**src/rtl/conv_mac_accumulate.sv**
```systemverilog
// Windowed multiply-accumulate: sums TAPS pixel*coeff products per window and emits one sum with a start pulse.
// Optional build macro ACC_SATURATE_EN clamps the final 18-bit sum to 16'hFFFF instead of wrapping modulo 2^16.
module conv_mac_accumulate #(
    parameter int TAPS  = 9,
    parameter int CNT_W = 4
) (
    input  logic        clock,
    input  logic        reset,
    input  logic        ValidIn,
    input  logic        FirstIn,
    input  logic [7:0]  PixelIn,
    input  logic [5:0]  CoeffIn,
    output logic        StartOut,
    output logic [15:0] DataOut,
    output logic        Busy,
    output logic        SeqErr
);

    // Handshake: there is no back-pressure; every cycle with ValidIn high offers one tap,
    // which the FSM either accepts into the pipeline or drops (setting SeqErr).
    typedef enum logic {IDLE, ACCUM} state_t;

    localparam logic [CNT_W-1:0] LAST_CNT = CNT_W'(TAPS - 1);

    state_t             state_q, state_d;
    logic [CNT_W-1:0]   cnt_q, cnt_d;
    logic               seq_err_q, seq_err_d;
    logic               accept, tag_first, tag_last;

    logic               s0_valid_q, s0_first_q, s0_last_q;
    logic [7:0]         s0_pix_q;
    logic [5:0]         s0_coeff_q;
    logic               p1_valid_q, p1_first_q, p1_last_q;
    logic [13:0]        p1_prod_q;
    logic [17:0]        acc_q, acc_d, sum_w;
    logic               start_q, start_d;
    logic [15:0]        data_q, data_d;

    always_comb begin
        state_d   = state_q;
        cnt_d     = cnt_q;
        seq_err_d = seq_err_q;
        accept    = 1'b0;
        tag_first = 1'b0;
        tag_last  = 1'b0;
        case (state_q)
            IDLE: begin
                if (ValidIn && FirstIn) begin
                    accept    = 1'b1;
                    tag_first = 1'b1;
                    cnt_d     = CNT_W'(1);
                    state_d   = ACCUM;
                end else if (ValidIn) begin
                    seq_err_d = 1'b1;
                end
            end
            ACCUM: begin
                if (ValidIn) begin
                    accept = 1'b1;
                    // A restart mid-window overwrites the accumulator, so the partial sum never emerges.
                    if (FirstIn) begin
                        tag_first = 1'b1;
                        seq_err_d = 1'b1;
                        cnt_d     = CNT_W'(1);
                    end else if (cnt_q == LAST_CNT) begin
                        tag_last = 1'b1;
                        cnt_d    = '0;
                        state_d  = IDLE;
                    end else begin
                        cnt_d = cnt_q + CNT_W'(1);
                    end
                end
            end
            default: state_d = IDLE;
        endcase
    end

    always_comb begin
        sum_w   = p1_first_q ? 18'(p1_prod_q) : acc_q + 18'(p1_prod_q);
        acc_d   = p1_valid_q ? sum_w : acc_q;
        start_d = p1_valid_q && p1_last_q;
        data_d  = '0;
        if (start_d) begin
`ifdef ACC_SATURATE_EN
            data_d = (sum_w > 18'h0FFFF) ? 16'hFFFF : sum_w[15:0];
`else
            data_d = sum_w[15:0];
`endif
        end
    end

    always_ff @(posedge clock) begin
        if (reset) begin
            state_q    <= IDLE;
            cnt_q      <= '0;
            seq_err_q  <= 1'b0;
            s0_valid_q <= 1'b0;
            s0_first_q <= 1'b0;
            s0_last_q  <= 1'b0;
            s0_pix_q   <= '0;
            s0_coeff_q <= '0;
            p1_valid_q <= 1'b0;
            p1_first_q <= 1'b0;
            p1_last_q  <= 1'b0;
            p1_prod_q  <= '0;
            acc_q      <= '0;
            start_q    <= 1'b0;
            data_q     <= '0;
        end else begin
            state_q    <= state_d;
            cnt_q      <= cnt_d;
            seq_err_q  <= seq_err_d;
            s0_valid_q <= accept;
            s0_first_q <= tag_first;
            s0_last_q  <= tag_last;
            s0_pix_q   <= PixelIn;
            s0_coeff_q <= CoeffIn;
            p1_valid_q <= s0_valid_q;
            p1_first_q <= s0_first_q;
            p1_last_q  <= s0_last_q;
            p1_prod_q  <= 14'(s0_pix_q) * 14'(s0_coeff_q);
            acc_q      <= acc_d;
            start_q    <= start_d;
            data_q     <= data_d;
        end
    end

    assign StartOut = start_q;
    assign DataOut  = data_q;
    assign Busy     = (state_q == ACCUM);
    assign SeqErr   = seq_err_q;

endmodule

```
**config.mk**
```make
export PLATFORM = asap7
export DESIGN_NAME = conv_mac_accumulate
export DESIGN_NICKNAME = d
export VERILOG_FILES = /design/src/rtl/conv_mac_accumulate.sv
export SDC_FILE = /design/constraint.sdc
export NUM_CORES = 1
export LEC_CHECK = 0
export BUFFER_PORTS_ARGS = -buffer_cell BUFx2_ASAP7_75t_R
export CAP_MARGIN = 15
export CORE_ASPECT_RATIO = 0.7
export CORE_UTILIZATION = 50
export CORNER = TC
export CTS_CLUSTER_DIAMETER = 5
export DETAILED_ROUTE_END_ITERATION = 8
export HOLD_SLACK_MARGIN = 3.0
export PLACE_DENSITY = 0.7
export SLEW_MARGIN = 40
export SYNTH_ARGS = -nofsm -noshare
export SYNTH_HDL_FRONTEND = slang
export SYNTH_SLANG_ARGS = --single-unit
```
**constraint.sdc**
```tcl
# times in ps, capacitances in fF
create_clock -name clock -period 1530 [get_ports clock]
set_input_delay 0 -clock clock [delete_from_list [all_inputs] [get_ports clock]]
set_output_delay 0 -clock clock [all_outputs]
set_load 2 [all_outputs]
```
==> impl_metrics.yaml, run 1 <==
status:
  status: "complete, no violations"
job:
  maxCapViolCount: 0
clock_network:
  ctsResizeCount: 0
  cts_inserted_buffers: 9
  postCtsSetupBuffers: 0
  cts.clk_slew.worst_paths_ps: 27
  clockBufferDepth: 2
  clock_sinks: 73
  hold_buffers: 65
  ctsHtreeMaxLevel: 3
  tritoncts: "built"
  clockRootBuffer: "BUFx4"
  clk_latency_ps: 67
cells_and_area:
  multi_input_comb_area_sq_um: 47.01
  diodes: 0
  regArea_sq_um: 21.29
  fin_util_pct: 57.49
  drive_gt1_share_pct: 43.34
  final_nets: 720
  fillers: 754
  area_delta_synth_final_pct: 11.56
floorplanning:
  ios: 37
  die_x_microns: 16.64
  dieArea_sq_um: 203.9
  rows: 37
  core-area_sq_um: 145.7
  fp.dieH_microns: 12.25
  start_util_pct: 51.53
placed_design:
  dp_slack_ps: 878.6
  portBuffers: 36
  dp_hpwl_microns: 903
  place_congestion: 0.5502
critical_path:
  cp_max_fo: 11
  arrival_ps: 720
  end_kind: "flip-flop"
  r2r_start: "s0_coeff_q[4]"
  path_class: "reg -> reg"
  reg2regPathDepth: 17
  crit_path_start_kind: "flip-flop"
  cp-startpoint: "s0_coeff_q[4]"
  worst_ep_required_time_ps: 1592
routing:
  drtIter0Drc: 70
  final_antenna_net_count: 0
  routed-via-count: 5075
  detail_route.wl_per_cell_microns: 1.691
  vias_per_cell: 6.704
  drc: 0
  wl_m2_microns: 526
  drtPass1Iterations: 4
  wl_m3_microns: 621
  wirelength_microns: 1280
  wl_m4_microns: 105
sta:
  rsz0062_at_grt: "false"
  min_period_over_period_pct: 43.00
  timing.final.hold_violations: 0
  period_minus_slack_ps: 657.9
  worst_pin_slew_ps: 176.9
  setup_tns_ps: 0
  clock.fmax_mhz: 1520
  fin_skew_ps: 6.060
  whs_ps: 12.05
  relSlewSlack_pct: 44.72
  setup_ws_ps: 872.1
  setup_viol: 0
  finalMaxSlewViolations: 0
power:
  p_per_area_mw_per_mm2: 1606
  comb_power_share_pct: 18.7
  p_sw_w: 0.00003702
  peakVddDrop_uv: 565.1
  power_frac_clock_pct: 34.3
  p_seq_share_pct: 47.0
  power.total_w: 0.0001345
  power.leakage_nw: 78.50
  p_int_w: 0.00009741
  p_sw_share_pct: 27.52
global_route:
  grt_pass1_wl_microns: 2205
  grt_max_degree: 34
  globalRouteTotalUtil_pct: 8.182
  grt_pass1_vias: 4992
  overflow: 0
logic_synthesis:
  synthesis.area_sq_um: 75.06
  ys_warn_count: 1
  synthTopCellsByArea: "DFFHQNx1 28%, NOR2x1 8.2%, XNOR2x2 7.1%"
  yosysSeqAreaShare_pct: 28.36
  syn_inst: 604
  synth_area_per_cell_sq_um: 0.1243
  ys_types: 43
  synthArstFlopShare_pct: 0
  synth_ff_type: "DFFHQNx1"
  yosysTopAreaCell: "DFFHQNx1"
  ys_ff_latch: 73
  synth_top_cell_area_share_pct: 28.36
  synth_fp_nets: 646
worst_hold_path:
  min-delay-start: "reset"
  whs_path_depth: 3
  min_path_type: "in -> reg"
cell families after synthesis:
logic type,Yosys count,share of synthesized area [%]
adder cells (fa/ha/maj),45,10.20
AND/OR/NAND/NOR,218,26.38
flip-flops,73,28.36
AO/OA/AOI/OAI,96,15.07
buffers and inverters,121,9.013
XOR/XNOR,51,10.98
final timing paths:
path,to,slack (ps)
worst min register to register,p1_valid_q,49
worst min-delay path,p1_prod_q[13],12
worst max-delay path,p1_prod_q[12],872
worst max register to register,p1_prod_q[12],872
per-layer routing:
layer / GRT usage (%) / share of wire (%) / vias to the layer above
M1: - / - / 2032
M2: 19.25 / 41 / 2758
M3: 16.23 / 49 / 255
M4: 2.463 / 8.2 / 30
M5: 1.929 / 2.0 / 0
M6: 0 / 0 / 0
M7: 0 / 0 / -
cell type report:
class	instances	share of cell area [%]
timing repair buffer	104	9.107
clock buffer	14	2.386
sequential	73	25.42
multi-input combinational	410	56.14
tap	74	2.577
clock inverter	2	0.1741
inverter	80	4.196
synth_stat cells (2+ instances only):
cell	n
AO211x2	2
AND5x1	3
OA211x2	6
AO21x1	25
XOR2x2	14
BUFx3	7
NAND3x1	2
OA31x2	2
OR4x1	8
OAI22x1	2
XNOR2x1	4
BUFx2	31
BUFx4f	2
AND3x1	18
AND2x2	43
MAJx2	21
AND4x1	7
AO221x1	2
OA22x2	5
OAI21x1	11
DFFHQNx1	73
NAND2x1	15
XNOR2x2	33
NOR2x1	70
OA21x2	20
OR5x1	4
AOI22x1	3
OR2x2	24
OR3x1	21
AOI21x1	11
AO32x1	2
FAx1	24
INVx1	79
flip-flops by register name (all words and copies together) (netlist names), 4 cells and up:
register / count
s0_pix_q: 8
p1_prod_q: 14
s0_coeff_q: 6
acc_q: 16
cnt_q: 4
DataOut: 16
critical path, stage by stage, from the launching register on:
cell and delay, ps:
DFFHQNx1 100, NOR2x1 36, XNOR2x2 35, XNOR2x2 37, FAx1 40, INVx1 19, FAx1 73, INVx1 31
FAx1 33, MAJx2 36, MAJx2 31, MAJx2 30, MAJx2 32, MAJx2 31, NOR2x1 10, AO21x1 20
XNOR2x2 35, AND2x2 19
stage by stage:
step / std cells / area, sq um
floorplan: 604 / 75.06
global placement: 676 / 76.85
detailed placement: 676 / 76.85
CTS: 757 / 83.73
global route: 757 / 83.73
finish: 757 / 83.73
cell usage in the layout, fill, tap and decap left out, types with 2 or more instances in the layout:
cell type,instances
OR4x1,8
NAND2x1,15
BUFx3,3
BUFx4f,2
XNOR2x2,33
OR2x2,24
AO21x1,25
MAJx2,21
AND2x2,43
BUFx2,101
NOR2x1,70
AO32x1,2
INVx3,2
OA211x2,6
AO211x2,2
INVx1,79
AO221x1,2
AND3x1,18
OR3x1,21
AOI21x1,11
OR5x1,4
BUFx10,2
OAI21x1,11
FAx1,24
OA31x2,2
AOI22x1,3
OA22x2,5
BUFx4,9
XOR2x2,14
NAND3x1,2
OA21x2,20
AND5x1,3
XNOR2x1,4
AND4x1,7
DFFHQNx1,73
OAI22x1,2
power by group through the flow:
stage / logic (W) / registers, W / clock network (W)
floorplan: 0.0000239 / 0.0000625 / 0
global route: 0.0000266 / 0.0000635 / 0.0000486
detailed placement: 0.0000223 / 0.0000656 / 0
global placement: 0.0000220 / 0.0000655 / 0
finish: 0.0000251 / 0.0000632 / 0.0000461
CTS: 0.0000251 / 0.0000632 / 0.0000467
Power figures use the tool's default switching activity.
==> inputs of run 2 (changes only) <==
- ABC_AREA: default -> 1
- clock period: 1530 -> 680 ps (I/O delays scaled with it)
==> run 2 against run 1 <==
Effect of this change: fmax rose by 11%; global-route usage fell by 0.27 points; largest power group unchanged; non-clock buffer count rose by 6; combinational power rose to 2.6 times the previous value; worst setup slack got worse by 780 ps; clock-buffer cell count fell by 1; first-iteration DRC count rose by 1.4%; area after synthesis fell by 2.8%.
==> impl_metrics.yaml, run 2 <==
routing:
  detail_route.wl_per_cell_microns: 1.516
  drc: 0
  routed.top_layer: "M5"
  vias_per_cell: 6.193
  routed-via-count: 4849
  drtPass1Iterations: 4
  wl_m2_microns: 493
  final_antenna_net_count: 0
  drtIter0Drc: 71
  wl_m3_microns: 575
  wirelength_microns: 1187
  wl_m4_microns: 86
logic_synthesis:
  synth_top_cell_area_share_pct: 29.17
  synth_fp_nets: 652
  synth_area_per_cell_sq_um: 0.1196
  ys_ff_latch: 73
  synthTopCellsByCount: "112 x INVx1, 110 x NOR2x1, 73 x DFFHQNx1, 45 x AND2x2, 39 x AOI21x1"
  synthTopCellsByArea: "DFFHQNx1 29%, NOR2x1 13%, FAx1 6.7%"
  yosysMostFrequentCell: "INVx1"
  syn_inst: 610
  yosysTopAreaCell: "DFFHQNx1"
  yosysSeqAreaShare_pct: 29.17
  synthesis.area_sq_um: 72.97
  synthArstFlopShare_pct: 0
  ys_types: 33
  synth_ff_type: "DFFHQNx1"
  ys_warn_count: 1
floorplanning:
  start_util_pct: 50.85
  core-area_sq_um: 143.5
  ios: 37
  fp.dieH_microns: 12.11
  dieArea_sq_um: 199.0
  die_x_microns: 16.44
  rows: 37
sta:
  min_period_over_period_pct: 86.96
  setup_ws_ps: 88.65
  worst_pin_slew_ps: 136.8
  fin_skew_ps: 4.981
  finalMaxSlewViolations: 0
  timing.final.hold_violations: 0
  setup_tns_ps: 0
  period_minus_slack_ps: 591.3
  rsz0062_at_grt: "false"
  relSlewSlack_pct: 57.26
  setup_viol: 0
  clock.fmax_mhz: 1691
clock_network:
  clockBufferDepth: 2
  tritoncts: "built"
  clockRootBuffer: "BUFx4"
  ctsHtreeMaxLevel: 3
  clk_latency_ps: 65
  postCtsSetupBuffers: 0
  clock_sinks: 73
  cts.clk_slew.worst_paths_ps: 24
  ctsResizeCount: 0
  cts_inserted_buffers: 9
cells_and_area:
  layout_common_cells: "111 x INVx1, 110 x NOR2x1, 101 x BUFx2, 73 x DFFHQNx1, 45 x AND2x2"
  fillers: 748
  diodes: 0
  final_nets: 747
  fin_cells: 783
  stdcell_area_sq_um: 82.68
  drive_gt1_share_pct: 33.57
  final_common_cell: "INVx1"
  area_delta_synth_final_pct: 13.31
power:
  peakVddDrop_uv: 1455
  p_per_area_mw_per_mm2: 3701
  power.leakage_nw: 73.83
global_route:
  globalRouteTotalUtil_pct: 7.914
  grt_max_degree: 36
  grt_pass1_wl_microns: 2067
  overflow: 0
  grt_pass1_vias: 4895
placed_design:
  place_congestion: 0.5919
  portBuffers: 36
  dp_slack_ps: 87.86
  dp_hpwl_microns: 906.3
  dpl_cell_area_sq_um: 75.63
  dp.cells: 701
critical_path:
  reg2regPathDepth: 17
  r2r_slack_ps: 89
  rr_endpoint: "p1_prod_q[12]"
  crit_path_start_kind: "flip-flop"
  path_class: "reg -> reg"
  r2r_start: "s0_pix_q[1]"
  cp_max_fo: 8
  worst_ep_required_time_ps: 732
  end_kind: "flip-flop"
  arrival_ps: 643
worst_hold_path:
  min_path_type: "in -> reg"
  min_to: "p1_valid_q"
  min-delay-start: "reset"
  whs_path_depth: 3
status:
  status: "complete, no violations"
job:
  maxCapViolCount: 0
## run 2: changes by cell type after synthesis, sizes merged, moves of 17 or more
| cell | previous run | this run |
|---|---|---|
| NOR2 | 70 | 113 |
| INV | 80 | 114 |
| XNOR2 | 37 | 8 |
| AOI21 | 11 | 39 |
| OR2 | 25 | 2 |
| MAJ | 21 | 0 |
| OR3 | 21 | 4 |
## run 2: stage by stage
step / hold WS (ps) / util (%) / total power (W)
final: 6.581 / 57.62 / 0.0003060
after global routing: 6.486 / 57.62 / 0.0003152
after floorplan: -0.8478 / - / 0.0001993
after global placement: 23.81 / 52.51 / 0.0002027
after detailed placement: 24.01 / 52.70 / 0.0002038
after CTS: 3.711 / 57.44 / 0.0003071
## run 2: power by group
group	leakage, nW	switching (W)	internal, W	total, W
clock	2.75	0.0000464	0.0000548	0.000101
combinational	54.8	0.0000334	0.0000311	0.0000645
sequential	16.2	0.00000802	0.000132	0.000140
## run 2: cell type report
class / instances / area, sq um / share of cell area, %
flip-flops and latches: 73 / 21.29 / 25.75
repair buffers: 110 / 8.325 / 10.07
well taps: 74 / 2.158 / 2.610
clock inverters: 2 / 0.1750 / 0.2116
multi-input cells: 397 / 43.74 / 52.90
inverters: 114 / 5.118 / 6.189
clock buffers: 13 / 1.881 / 2.275
## run 2: worst max path at each step
stage	start	endpoint	depth (start not counted)
finish	s0_pix_q[1]	p1_prod_q[12]	17
global route	s0_coeff_q[0]	p1_prod_q[12]	17
CTS	s0_pix_q[1]	p1_prod_q[12]	17
detailed placement	s0_pix_q[1]	p1_prod_q[12]	17
global placement	s0_coeff_q[0]	p1_prod_q[12]	17
floorplan	s0_coeff_q[4]	p1_prod_q[12]	18
## run 2: cells by family after synthesis
family / count (synthesis) / synth area share [%]
AND/OR/NAND/NOR: 213 / 26.37
buffers and inverters: 140 / 10.89
AO/OA/AOI/OAI: 127 / 19.58
flip-flops: 73 / 29.17
XOR/XNOR: 33 / 7.273
adder cells (fa/ha/maj): 24 / 6.713
## run 2: timing repair
action                     CTS  global route
hold endpoints to repair    33             0
setup endpoints to repair    0             0
hold buffers                65             0
## run 2: metal layers
layer / up-vias / track usage [%]
M7: - / 0
M6: 0 / 0
M5: 0 / 2.167
M4: 31 / 2.823
M3: 178 / 15.80
M2: 2624 / 17.87
M1: 2016 / -
## run 2: critical path: stages, from the launching register on
cell	delay [ps]
DFFHQNx1	95
NOR2x1	26
XOR2x2	34
XOR2x2	36
FAx1	40
INVx1	20
FAx1	77
INVx1	29
FAx1	41
NOR2x1	25
OR3x1	31
AND2x2	23
AND3x1	18
NOR2x1	16
OAI21x1	13
AOI21x1	13
XOR2x2	29
NOR2x1	10
